**src/rtl/mmio_port_bank.sv**
```systemverilog
// rtl/mmio_port_bank.sv - memory-mapped bank of output registers, synchronized input ports and a change-status register
module mmio_port_bank #(
   parameter int               WIDTH         = 32,
   parameter int               N_OUT         = 4,
   parameter int               N_IN          = 4,
   parameter logic [WIDTH-1:0] BASE_ADDR     = 32'h40000000,
   parameter int               IN_OFFSET     = 16,
   parameter int               STATUS_OFFSET = 32
) (
   input  logic                   clk,
   input  logic                   reset,
   input  logic                   wr_en,
   input  logic [WIDTH-1:0]       wr_addr,
   input  logic [2:0]             wr_size,
   input  logic [WIDTH-1:0]       wr_data,
   input  logic                   rd_en,
   input  logic [WIDTH-1:0]       rd_addr,
   input  logic [2:0]             rd_size,
   output logic [WIDTH-1:0]       rd_data,
   output logic                   rd_valid,
   input  logic [N_IN*WIDTH-1:0]  port_in,
   output logic [N_OUT*WIDTH-1:0] port_out,
   output logic [N_OUT-1:0]       wr_pulse
);

   // Lane mask for an access size: byte, half-word, or the full word.
   function automatic logic [WIDTH-1:0] size_mask(input logic [1:0] sz);
      logic [WIDTH-1:0] m;
      case (sz)
         2'd0:    m = WIDTH'(8'hFF);
         2'd1:    m = WIDTH'(16'hFFFF);
         default: m = '1;
      endcase
      return m;
   endfunction

   // Right-aligned extraction of a byte or half-word, sign- or zero-extended.
   function automatic logic [WIDTH-1:0] extract(input logic [WIDTH-1:0] v, input logic [2:0] sz);
      logic [WIDTH-1:0] r;
      case (sz[1:0])
         2'd0:    r = sz[2] ? {{(WIDTH-8){1'b0}}, v[7:0]}   : {{(WIDTH-8){v[7]}}, v[7:0]};
         2'd1:    r = sz[2] ? {{(WIDTH-16){1'b0}}, v[15:0]} : {{(WIDTH-16){v[15]}}, v[15:0]};
         default: r = v;
      endcase
      return r;
   endfunction

   logic [WIDTH-1:0] out_q  [N_OUT];
   logic [WIDTH-1:0] sync1  [N_IN];
   logic [WIDTH-1:0] sync2  [N_IN];
   logic [WIDTH-1:0] prev   [N_IN];
   logic [N_IN-1:0]  flags;
   logic [N_IN-1:0]  chg;
   logic [1:0]       prime_cnt;

   logic [WIDTH-1:0] wr_off;
   logic [WIDTH-1:0] rd_off;
   logic [WIDTH-1:0] wr_mask;
   logic [N_OUT-1:0] wr_sel;
   logic             rd_hit;
   logic             rd_is_status;
   logic [WIDTH-1:0] rd_word;
   logic             status_rd;
   logic             unused_wr_size;

   // Size bit 2 only selects extension on reads; writes never look at it.
   assign unused_wr_size = wr_size[2];

   assign wr_off    = wr_addr - BASE_ADDR;
   assign rd_off    = rd_addr - BASE_ADDR;
   assign wr_mask   = size_mask(wr_size[1:0]);
   assign status_rd = rd_en && rd_is_status;

   for (genvar gi = 0; gi < N_OUT; gi++) begin : g_out
      assign port_out[gi*WIDTH +: WIDTH] = out_q[gi];
   end

   // Decode which output register (if any) the current write targets.
   always_comb begin
      wr_sel = '0;
      for (int i = 0; i < N_OUT; i++) begin
         if (wr_en && (wr_off == WIDTH'(i))) begin
            wr_sel[i] = 1'b1;
         end
      end
   end

   // Read mux: out registers, synchronized inputs and the status word.
   always_comb begin
      rd_hit       = 1'b0;
      rd_is_status = 1'b0;
      rd_word      = '0;
      for (int i = 0; i < N_OUT; i++) begin
         if (rd_off == WIDTH'(i)) begin
            rd_hit  = 1'b1;
            rd_word = out_q[i];
         end
      end
      for (int j = 0; j < N_IN; j++) begin
         if (rd_off == WIDTH'(IN_OFFSET + j)) begin
            rd_hit  = 1'b1;
            rd_word = sync2[j];
         end
      end
      if (rd_off == WIDTH'(STATUS_OFFSET)) begin
         rd_hit       = 1'b1;
         rd_is_status = 1'b1;
         rd_word      = WIDTH'(flags);
      end
   end

   // A change only counts once the synchronizer pipeline holds real samples.
   always_comb begin
      chg = '0;
      for (int j = 0; j < N_IN; j++) begin
         chg[j] = (prime_cnt == 2'd3) && (sync2[j] != prev[j]);
      end
   end

   // Output registers: lane-masked update and a one-cycle strobe per write.
   always_ff @(posedge clk) begin
      if (!reset) begin
         for (int i = 0; i < N_OUT; i++) begin
            out_q[i] <= '0;
         end
         wr_pulse <= '0;
      end else begin
         for (int i = 0; i < N_OUT; i++) begin
            if (wr_sel[i]) begin
               out_q[i] <= (out_q[i] & ~wr_mask) | (wr_data & wr_mask);
            end
         end
         wr_pulse <= wr_sel;
      end
   end

   // Registered read response; the mux sees pre-write register contents.
   always_ff @(posedge clk) begin
      if (!reset) begin
         rd_data  <= '0;
         rd_valid <= 1'b0;
      end else begin
         rd_valid <= rd_en && rd_hit;
         rd_data  <= (rd_en && rd_hit) ? extract(rd_word, rd_size) : '0;
      end
   end

   // Input synchronizers, history register, priming counter and change flags.
   always_ff @(posedge clk) begin
      if (!reset) begin
         for (int j = 0; j < N_IN; j++) begin
            sync1[j] <= '0;
            sync2[j] <= '0;
            prev[j]  <= '0;
         end
         prime_cnt <= 2'd0;
         flags     <= '0;
      end else begin
         for (int j = 0; j < N_IN; j++) begin
            sync1[j] <= port_in[j*WIDTH +: WIDTH];
            sync2[j] <= sync1[j];
            prev[j]  <= sync2[j];
         end
         prime_cnt <= (prime_cnt == 2'd3) ? 2'd3 : prime_cnt + 2'd1;
         // A read returns every flag, so it clears them all; a new change still lands.
         flags     <= status_rd ? chg : (flags | chg);
      end
   end

endmodule

```
**config.mk**
```make
export PLATFORM = ihp-sg13g2
export DESIGN_NAME = mmio_port_bank
export DESIGN_NICKNAME = d
export VERILOG_FILES = /design/src/rtl/mmio_port_bank.sv
export SDC_FILE = /design/constraint.sdc
export NUM_CORES = 1
export LEC_CHECK = 0
export BUFFER_PORTS_ARGS = -buffer_cell sg13g2_buf_4
export CORE_UTILIZATION = 55
export DETAILED_ROUTE_END_ITERATION = 7
export GPL_TIMING_DRIVEN = 0
export PLACE_DENSITY = 0.8
export SLEW_MARGIN = 20
export SYNTH_ARGS = -nofsm -noshare
export SYNTH_HDL_FRONTEND = slang
export SYNTH_SLANG_ARGS = --single-unit
```
**constraint.sdc**
```tcl
create_clock -name clk -period 2.2 [get_ports clk]
set_clock_uncertainty 0.05 [all_clocks]
set_input_delay 0.22 -clock clk [delete_from_list [all_inputs] [get_ports clk]]
set_output_delay 0.22 -clock clk [all_outputs]
set_load 0.03 [all_outputs]
```
==> run metrics, run 1 <==
status finished, violations left; failing checks max-fanout violations; worst hold start wr_data[8]; Setup-failing EPs final 0; Max-Cap Viols 0; most frequent cells in the layout dfrbpq_1, tiehi, and2_1, buf_4, buf_1; # IOs 399; Worst VDD drop 8.448 mV; worst setup path class in2reg; data arrival at the endpoint of the critical path 2.40 ns; DR WL Metal4 11.13 mm; pin count of the biggest net entering global routing 17; GRT Residual Overflow 0; die area 95940 sq um; Flop pwr share 57.2%; Tot GR Track Use 15.75%; max-slew violation count 0; Leak 1.534 uW; Worst R2R Setup Slack 0.24 ns; layout cell share with drive strength beyond 1 18.33%; num tapcells 0; Gate power share 4.2%; count of input and output buffers 393; Worst Hold End out_q[0][8]$_SDFFCE_PN0P_; Worst setup SP type input port; worst r2r src sync2[0][15]$_SDFF_PN0_; Worst setup EP type flop; synthesized cell area 41520 sq um; ratio of final minimum period to clock period 98.55%; Critical Path Max Stage Delay 0.25 ns; Tmin final 2.168 ns; Pwr per Cell Area 419.9 nW/um^2; initial antenna violation count 0; Area contributors post-synth dfrbpq_1, and2_1, mux2_1; post-synthesis sequential area ratio 65.50%; starting density of the core 55.66%; Die H 309.7 um; CTS Buf Count 87; internal power 20930 uW; Fin. Hold Viols 0; DP HPWL 91.96 mm; reg-to-reg endpoint rd_data[24]$_SDFF_PN0_; Yosys top cell area share 65.50%; vias in the first global route 17850; Mean Syn Cell Area 22.31 sq um; Finished Core Util 78.80%; synthesized flop and latch total 555; Worst Path Buf+Inv 7; first-pass GRT wire length 164.8 mm; RePlAce Congestion 0.6055; Clock Power Share 38.7%; Clock Path Buffers 3; switching part of the total 15.18%; worst slew pin tran 0.5535 ns; CP delay by family, top buffers and inverters; Slew headroom 77.92%; Worst-path clk slew 0.02 ns; H-tree depth 4; Net Switching 3746 uW; slowest stage cell, crit path buf_2; hold depth 3; CTS tree done; DR pass1 iterations 8; std cell rows 72; Clock Latency Late Sink 0.41 ns; area leader, netlist dfrbpq_1; via count 18360; Hold Slack 0.03580 ns; Routed Antenna Nets 0; CP cell instances buf_4 -> nor4_2 -> nand4_1 -> buf_4 -> buf_1 -> nor4_1 -> buf_2 -> buf_2 -> buf_2 -> buf_2 -> a22oi_1 -> nand4_1 -> a21o_1; core area 74590 sq um; max-fanout violation count 1; crit path max fanout 8; Detailed Route WL 119.4 mm; most used cell, CP buf_2; DRC violations left 0; FMAX 461.2 MHz; Yosys Warn Count 1; Nets 3373; final non-filler cell total 3148; dominant synthesized flop cell dfrbpq_1; post-place setup slack -0.5509 ns; Mapped Cells 1861; post-route worst setup slack 0.03181 ns; Clock Sink Count 555; chip width 309.7 um; Pwr Total 24680 uW; Metal3 Wirelength 50.26 mm; Filler Cell Count 2636; clock root buffer buf_8; Worst Reg-to-Reg Cells 9; vias per inst 5.832; n_diodes 0; Area growth syn-to-layout 41.58%; Yosys cell types 34; Inst Count DP 2904; worst hold path type in2reg; drt wl/cell 37.94 um; Metal2 Wirelength 57.48 mm; Req. time, crit path 2.43 ns; 1st-iter DRT viols 1621
==> per-layer routing <==
layer	global-route usage, %	vias to the layer above	share of wire, %
Metal1	-	8732	-
Metal2	38.28	8497	48
Metal3	23.86	1083	42
Metal4	2.407	47	9.3
Metal5	0.1412	-	0.48
==> worst max-delay path by stage <==
stage	start	end	slack, ns	depth (start not counted)
finish	rd_addr[24]	rd_data[24]$_SDFF_PN0_	0.03	13
global route	rd_addr[24]	rd_data[24]$_SDFF_PN0_	-0.01	13
CTS	rd_addr[14]	rd_data[18]$_SDFF_PN0_	0.004	13
detailed placement	rd_addr[14]	rd_data[3]$_SDFF_PN0_	-0.55	13
global placement	rd_addr[14]	rd_data[3]$_SDFF_PN0_	-0.11	9
floorplan	wr_addr[13]	out_q[3][22]$_SDFFCE_PN0P_	0.67	8
==> through the flow <==
stage	cell area [sq um]	TNS (ns)
floorplan	45540	0
global placement	51240	-0.1850
detailed placement	51940	-10.99
CTS	58570	0
global route	58780	-0.02486
finish	58780	0
==> cell families (layout without fill, tap and decap cells) <==
kind of cell / Yosys count / count (layout) / synth area share, %
flops: 555 / 555 / 65.50
buf+inv: 144 / 877 / 2.981
mux: 136 / 136 / 5.992
compound gates: 163 / 163 / 4.243
xor+xnor: 128 / 128 / 4.476
simple gates: 734 / 734 / 16.79
other cells: 1 / 555 / 0.01748
==> sequential cells by signal (all words and copies together) (netlist names), 2 cells and up <==
name,cells
out_q,128
prev,128
sync1,128
sync2,128
rd_data,32
flags,4
wr_pulse,4
prime_cnt,2
==> Yosys cell counts, drive strengths merged (18+ instances only) <==
cell	number
mux2	135
and2	516
o21ai	19
xnor2	128
inv	18
nor4	36
a22oi	106
dfrbpq	555
nand2	37
nand4	55
nor2	26
buf	126
==> tightest hold or removal path: cells and delay by family <==
family	cells	cell delay [ns]
buffers and inverters	1	0.07
multiplexers	1	0.11
AND/OR/NAND/NOR	1	0.07
==> power by group through the flow <==
stage / clock [uW] / sequential [uW] / combinational (uW)
floorplan: 0 / 14100 / 400
global placement: 0 / 14200 / 750
detailed placement: 0 / 14200 / 804
CTS: 9490 / 14100 / 967
global route: 9900 / 14100 / 1110
finish: 9550 / 14100 / 1030
==> final cells by class <==
type,count,area (sq um),area share [%]
clock buffers,98,4424,7.526
flip-flops and latches,555,27190,46.26
inverters,18,103.4,0.1760
multi-input cells,1161,13090,22.28
tie cells,555,4028,6.853
plain buffers,126,1136,1.932
repair buffers,635,8805,14.98
==> repair_timing <==
action | in CTS | in global routing
gates resized for setup | 2 | 16
hold buffers | 135 | 10
endpoints found under the hold margin | 143 | 14
setup endpoints to repair | 10 | 25
cloned | 0 | 0
setup buffers | 0 | 1
pin swaps | 0 | 2
Power figures use the tool's default switching activity.
==> inputs of run 2 (changes only) <==
--- a/config.mk
+++ b/config.mk
@@ -9,7 +9,7 @@
 export CORE_UTILIZATION = 55
 export DETAILED_ROUTE_END_ITERATION = 7
 export GPL_TIMING_DRIVEN = 0
-export PLACE_DENSITY = 0.8
+export PLACE_DENSITY_LB_ADDON = 0.1
 export SLEW_MARGIN = 20
 export SYNTH_ARGS = -nofsm -noshare
 export SYNTH_HDL_FRONTEND = slang
==> run 2 against run 1 <==
Compared with the run above: the flow still finishes with violations (max-fanout violations); clock power is essentially flat; sequential share of layout area shrank 0.11 points; global-route usage shrank 0.26 points.
==> run metrics, run 2 (synthesized netlist as in run 1, its figures left out) <==
first-pass GRT wire length 161.9 mm (was 164.8 mm); Worst-path clk slew 0.03 ns (was 0.02 ns); Clock Power Share 38.6% (was 38.7%); Leak 1.517 uW (was 1.534 uW); drt wl/cell 36.96 um (was 37.94 um); max-fanout violation count 1 (unchanged); Fin. Hold Viols 0 (unchanged); Post-Route Setup TNS 0 ns (unchanged); DRC violations left 0 (unchanged); Gate power share 4.2% (about the same); Finished Core Util 78.99% (was 78.80%); 1st-iter DRT viols 1463 (was 1621); Slew headroom 79.86% (was 77.92%); n_diodes 0 (unchanged); switching part of the total 15.07% (was 15.18%); FMAX 458.2 MHz (was 461.2 MHz); Clock Latency Late Sink 0.42 ns (was 0.41 ns); DP HPWL 91.32 mm (was 91.96 mm); worst hold start wr_data[25] (was wr_data[8]); Max-Cap Viols 0 (unchanged); Req. time, crit path 2.41 ns (was 2.43 ns); core area 74590 sq um (unchanged); DR pass1 iterations 5 (was 8); Worst Hold End out_q[3][25]$_SDFFCE_PN0P_ (was out_q[0][8]$_SDFFCE_PN0P_); worst setup path class in2reg (unchanged); Clock Sink Count 555 (unchanged); vias in the first global route 17740 (was 17850); std cell rows 72 (unchanged); data arrival at the endpoint of the critical path 2.39 ns (was 2.40 ns); Pwr per Cell Area 418.5 nW/um^2 (was 419.9 nW/um^2); hold depth 3 (unchanged); reg-to-reg endpoint rd_data[29]$_SDFF_PN0_ (was rd_data[24]$_SDFF_PN0_); Setup-failing EPs final 0 (unchanged); CTS Buf Count 87 (unchanged); Metal3 Wirelength 50.57 mm (was 50.26 mm); chip width 309.7 um (unchanged); worst r2r src sync2[0][79]$_SDFF_PN0_ (was sync2[0][15]$_SDFF_PN0_); Flop pwr share 57.2% (about the same); RSZ-0062 raised after global routing false; Worst R2R Setup Slack 0.32 ns (was 0.24 ns); DR WL Metal4 8.580 mm (was 11.13 mm); final instance area 58920 sq um (was 58780 sq um); via count 17920 (was 18360); worst hold path type in2reg (unchanged); Nets 3382 (was 3373); GRT Residual Overflow 0 (unchanged); Worst VDD drop 14.20 mV (was 8.448 mV); crit path max fanout 8 (unchanged); Die H 309.7 um (unchanged); Critical Path Max Stage Delay 0.26 ns (was 0.25 ns); Worst Reg-to-Reg Cells 9 (unchanged); status finished, violations left (unchanged); Net Switching 3715 uW (was 3746 uW); clock root buffer buf_8 (unchanged); num tapcells 0 (unchanged); Worst Path Buf+Inv 7 (unchanged); pin count of the biggest net entering global routing 17 (unchanged); die area 95940 sq um (unchanged); most used cell, CP buf_2 (unchanged); Metal2 Wirelength 56.95 mm (was 57.48 mm); vias per inst 5.675 (was 5.832); ratio of final minimum period to clock period 99.20% (was 98.55%); CTS tree done (unchanged); worst slew pin tran 0.5049 ns (was 0.5535 ns); most frequent cells in the layout dfrbpq_1, tiehi, and2_1, buf_4, buf_1 (unchanged); max-slew violation count 0 (unchanged); Worst setup EP type flop (unchanged); # IOs 399 (unchanged); Tot GR Track Use 15.49% (was 15.75%); RePlAce Congestion 0.5981 (was 0.6055); Clock Path Buffers 3 (unchanged); Detailed Route WL 116.7 mm (was 119.4 mm); internal power 20940 uW (was 20930 uW); count of input and output buffers 393 (unchanged); failing checks max-fanout violations (unchanged); CP cell instances buf_4 -> nor4_2 -> nand4_1 -> buf_4 -> buf_1 -> nor4_1 -> buf_2 -> buf_1 -> buf_2 -> buf_2 -> a22oi_1 -> nand4_1 -> a21o_1 (was buf_4 -> nor4_2 -> nand4_1 -> buf_4 -> buf_1 -> nor4_1 -> buf_2 -> buf_2 -> buf_2 -> buf_2 -> a22oi_1 -> nand4_1 -> a21o_1); Placed Area 51940 sq um (unchanged); Tmin final 2.182 ns (was 2.168 ns); Routed Antenna Nets 0 (unchanged); CP delay by family, top buffers and inverters (unchanged); top sig layer Metal5 (unchanged); H-tree depth 4 (unchanged); Worst setup SP type input port (unchanged); starting density of the core 55.66% (unchanged); Area growth syn-to-layout 41.92% (was 41.58%); layout cell share with drive strength beyond 1 18.18% (was 18.33%); Filler Cell Count 2686 (was 2636); slowest stage cell, crit path buf_1 (was buf_2); initial antenna violation count 1 (was 0)
==> run 2: cell count changes in the layout (fill, tap and decap cells not counted) <==
cell	delta
buf_2	-2
nor4_2	-1
nor4_1	+1
buf_1	+1
dlygate4sd3_1	+10
==> run 2: final cells by class <==
class | count | area [sq um] | area share, %
multi-input cells | 1161 | 13080 | 22.20
plain buffers | 126 | 1134 | 1.925
repair buffers | 644 | 8960 | 15.21
clock buffers | 98 | 4424 | 7.508
tie cells | 555 | 4028 | 6.836
flip-flops and latches | 555 | 27190 | 46.15
inverters | 18 | 103.4 | 0.1755
==> run 2: worst max path at each step <==
stage | start | cells past startpoint | slack (ns) | end
3_5_place_dp | rd_addr[1] | 14 | -0.55 | rd_data[3]$_SDFF_PN0_
6_report | rd_addr[24] | 13 | 0.02 | rd_data[19]$_SDFF_PN0_
4_1_cts | rd_addr[1] | 14 | 0.01 | rd_data[3]$_SDFF_PN0_
3_3_place_gp | rd_addr[14] | 9 | -0.20 | rd_data[3]$_SDFF_PN0_
2_1_floorplan | wr_addr[13] | 8 | 0.67 | out_q[3][22]$_SDFFCE_PN0P_
5_1_grt | rd_addr[14] | 12 | 0.006 | rd_data[19]$_SDFF_PN0_
==> run 2: tightest hold or removal path, stage by stage <==
cell and delay (ns):
buf_4 0.07, mux2_1 0.11, and2_1 0.07
==> run 2: layer usage <==
layer | up-vias | GRT usage (%)
Metal1 | 8775 | -
Metal2 | 8245 | 37.30
Metal3 | 854 | 24.17
Metal4 | 41 | 1.784
Metal5 | - | 0.1729
==> run 2: metrics by stage <==
stage / instances / hold slack [ns] / power (uW) / worst slack, ns
after floorplan: 2415 / 0.1990 / 14530 / 0.6705
after global placement: 2808 / 0.2007 / 14950 / -0.2016
after detailed placement: 2904 / 0.2005 / 15010 / -0.5532
after CTS: 3150 / 0.001184 / 24600 / 0.01052
after global routing: 3157 / 0.004291 / 25120 / 0.006190
final: 3157 / 0.04102 / 24660 / 0.01763
==> run 2: power by group through the flow <==
stage	clock network (uW)	registers, uW	logic (uW)
after floorplan	0	14100	400
after global placement	0	14200	750
after detailed placement	0	14200	801
after CTS	9520	14100	977
after global routing	9890	14100	1110
final	9520	14100	1030
==> run 2: repair_timing <==
action                                 in CTS  in global routing
setup buffers                               0                  0
setup endpoints to repair                  10                 17
hold buffers                              148                  7
resized for setup                           4                 11
pin swaps                                   0                  1
endpoints found under the hold margin     177                 10
gates cloned                                0                  0
==> inputs of run 3 (changes only) <==
--- a/config.mk
+++ b/config.mk
@@ -6,7 +6,7 @@
 export NUM_CORES = 1
 export LEC_CHECK = 0
 export BUFFER_PORTS_ARGS = -buffer_cell sg13g2_buf_4
-export CORE_UTILIZATION = 55
+export CORE_UTILIZATION = 50
 export DETAILED_ROUTE_END_ITERATION = 7
 export GPL_TIMING_DRIVEN = 0
 export PLACE_DENSITY_LB_ADDON = 0.1
==> constraint.sdc (replaced) <==
create_clock -name clk -period 1.97 [get_ports clk]
set_clock_uncertainty 0.05 [all_clocks]
set_input_delay 0.197 -clock clk [delete_from_list [all_inputs] [get_ports clk]]
set_output_delay 0.197 -clock clk [all_outputs]
set_load 0.03 [all_outputs]
==> run 3 against run 2 <==
Compared with the run above: the run ends with max-fanout violations, negative setup slack unresolved; power rose by 11%; sequential power grew 12%; first-iteration DRC count is 2.3% lower; register-to-register slack worse by 0.13 ns; global-route usage is 1.2 points lower; non-clock buffer count decreased by 15; cell area down 0.27%; critical path type unchanged; largest cell class unchanged.
==> run metrics, run 3 (synthesized netlist as in run 1, its figures left out) <==
clock root buffer buf_16 (was buf_8); Worst-path clk slew 0.03 ns (about the same); Worst Setup SP rd_addr[19] (was rd_addr[24]); # IOs 399 (unchanged); CTS Buf Count 87 (unchanged); via count 17450 (was 17920); worst r2r src sync2[0][79]$_SDFF_PN0_ (unchanged); status finished, violations left (unchanged); final non-filler cell total 3142 (was 3157); die area 104400 sq um (was 95940 sq um); Critical Path Max Stage Delay 0.21 ns (was 0.26 ns); 1st-iter DRT viols 1430 (was 1463); DR pass1 iterations 5 (unchanged); CP cell instances buf_4 -> nor4_2 -> nand4_1 -> buf_4 -> buf_2 -> nor4_1 -> buf_4 -> buf_2 -> buf_2 -> a22oi_1 -> and4_1 -> o21ai_1 (was buf_4 -> nor4_2 -> nand4_1 -> buf_4 -> buf_1 -> nor4_1 -> buf_2 -> buf_1 -> buf_2 -> buf_2 -> a22oi_1 -> nand4_1 -> a21o_1); post-route worst setup slack -0.003505 ns (was 0.01763 ns); CTS tree done (unchanged); Worst setup EP type flop (unchanged); Fin. Hold Viols 0 (unchanged); Metal3 Wirelength 50.88 mm (was 50.57 mm); Setup-failing EPs final 1 (was 0); vias per inst 5.554 (was 5.675); Leak 1.930 uW (was 1.517 uW); Clock Latency Late Sink 0.33 ns (was 0.42 ns); max-slew violation count 0 (unchanged); Clock Path Buffers 3 (unchanged); top sig layer Metal5 (unchanged); worst hold start wr_data[11] (was wr_data[25]); chip width 323.2 um (was 309.7 um); worst slew pin tran 0.4934 ns (was 0.5049 ns); Worst R2R Setup Slack 0.19 ns (was 0.32 ns); slowest stage cell, crit path nand4_1 (was buf_1); Slew headroom 80.32% (was 79.86%); core area 81510 sq um (was 74590 sq um); DR WL Metal4 7.911 mm (was 8.580 mm); drt wl/cell 36.99 um (was 36.96 um); most frequent cells in the layout dfrbpq_1, tiehi, and2_1, buf_4, buf_1 (unchanged); layout cell share with drive strength beyond 1 18.78% (was 18.18%); GRT Residual Overflow 0 (unchanged); failing checks max-fanout violations, negative setup slack (was max-fanout violations); ratio of final minimum period to clock period 100.2%; Routed Antenna Nets 0 (unchanged); Inst Count DP 2904 (unchanged); Die H 323.2 um (was 309.7 um); H-tree depth 4 (unchanged); worst setup path class in2reg (unchanged); first-pass GRT wire length 159.5 mm (was 161.9 mm); Worst Path Buf+Inv 6 (was 7); DRC violations left 0 (unchanged); CP delay by family, top buffers and inverters (unchanged); Pwr per Cell Area 467.8 nW/um^2 (was 418.5 nW/um^2); Area growth syn-to-layout 41.54% (was 41.92%); max-fanout violation count 1 (unchanged); Clock Sink Count 555 (unchanged); worst hold path type in2reg (unchanged); initial antenna violation count 0 (was 1); starting density of the core 50.93% (was 55.66%); Worst VDD drop 7.392 mV (was 14.20 mV); count of input and output buffers 393 (unchanged); Post-Route Setup TNS -0.003505 ns (was 0 ns); Detailed Route WL 116.2 mm (was 116.7 mm); n_diodes 0 (unchanged); RePlAce Congestion 0.5439 (was 0.5981); Max-Cap Viols 0 (unchanged); pin count of the biggest net entering global routing 17 (unchanged); Tmin final 1.974 ns; DP HPWL 93.94 mm (was 91.32 mm); Metal2 Wirelength 57.00 mm (was 56.95 mm); FMAX 506.7 MHz; vias in the first global route 17510 (was 17740); std cell rows 75 (was 72); num tapcells 0 (unchanged); Req. time, crit path 2.11 ns (was 2.41 ns); data arrival at the endpoint of the critical path 2.11 ns (was 2.39 ns); Nets 3367 (was 3382); crit path max fanout 8 (unchanged); Tot GR Track Use 14.27% (was 15.49%); Worst setup SP type input port (unchanged)
==> run 3: final timing paths <==
check / end / depth (start not counted)
worst max register to register: rd_data[24]$_SDFF_PN0_ / 9
worst max-delay path: rd_data[13]$_SDFF_PN0_ / 12
worst min-delay path: out_q[1][11]$_SDFFCE_PN0P_ / 3
worst min register to register: sync2[0][112]$_SDFF_PN0_ / 1
==> run 3: layout make-up <==
cell class                      count  area (sq um)
Fill cell                        3393         22750
Multi-Input combinational cell   1161         13130
Sequential cell                   555         27190
Clock buffer                       98          4445
Timing Repair Buffer              629          8716
Buffer                            126          1149
Tie cell                          555          4028
Inverter                           18         103.4
==> run 3: per-stage QoR <==
step | hold WS (ns) | power, uW | instance area, sq um | worst slack (ns) | utilization (%)
3_5_place_dp | 0.2008 | 16770 | 51940 | -0.8174 | 63.72
4_1_cts | 0.03401 | 27480 | 58610 | -0.0008973 | 71.90
6_report | 0.08727 | 27490 | 58760 | -0.003505 | 72.09
5_1_grt | 0.03623 | 28020 | 58760 | -0.001887 | 72.09
3_3_place_gp | 0.2014 | 16700 | 51240 | -0.3300 | 62.86
2_1_floorplan | 0.1990 | 16220 | 45540 | 0.4635 | -
==> run 3: where the power goes <==
| part | switching, uW | internal [uW] | total [uW] |
|---|---|---|---|
| sequential | 155 | 15600 | 15800 |
| combinational | 515 | 583 | 1100 |
| clock | 3420 | 7210 | 10600 |
| total | 4090 | 23400 | 27500 |
==> run 3: metal layers <==
layer | up-vias | GRT usage, %
Metal5 | - | 0.1887
Metal3 | 719 | 22.34
Metal1 | 8733 | -
Metal2 | 7975 | 34.27
Metal4 | 25 | 1.463
==> run 3: what timing repair did <==
item,4_1_cts,5_1_grt
cloned,0,0
resized for setup,35,12
hold buffers,128,0
setup buffers,1,11
setup endpoints to repair,25,23
hold endpoints to repair,128,0
pin swaps,4,4
==> run 3: worst min-delay path, stage by stage <==
cell    delay, ns
buf_4        0.06
mux2_1       0.11
and2_1       0.07
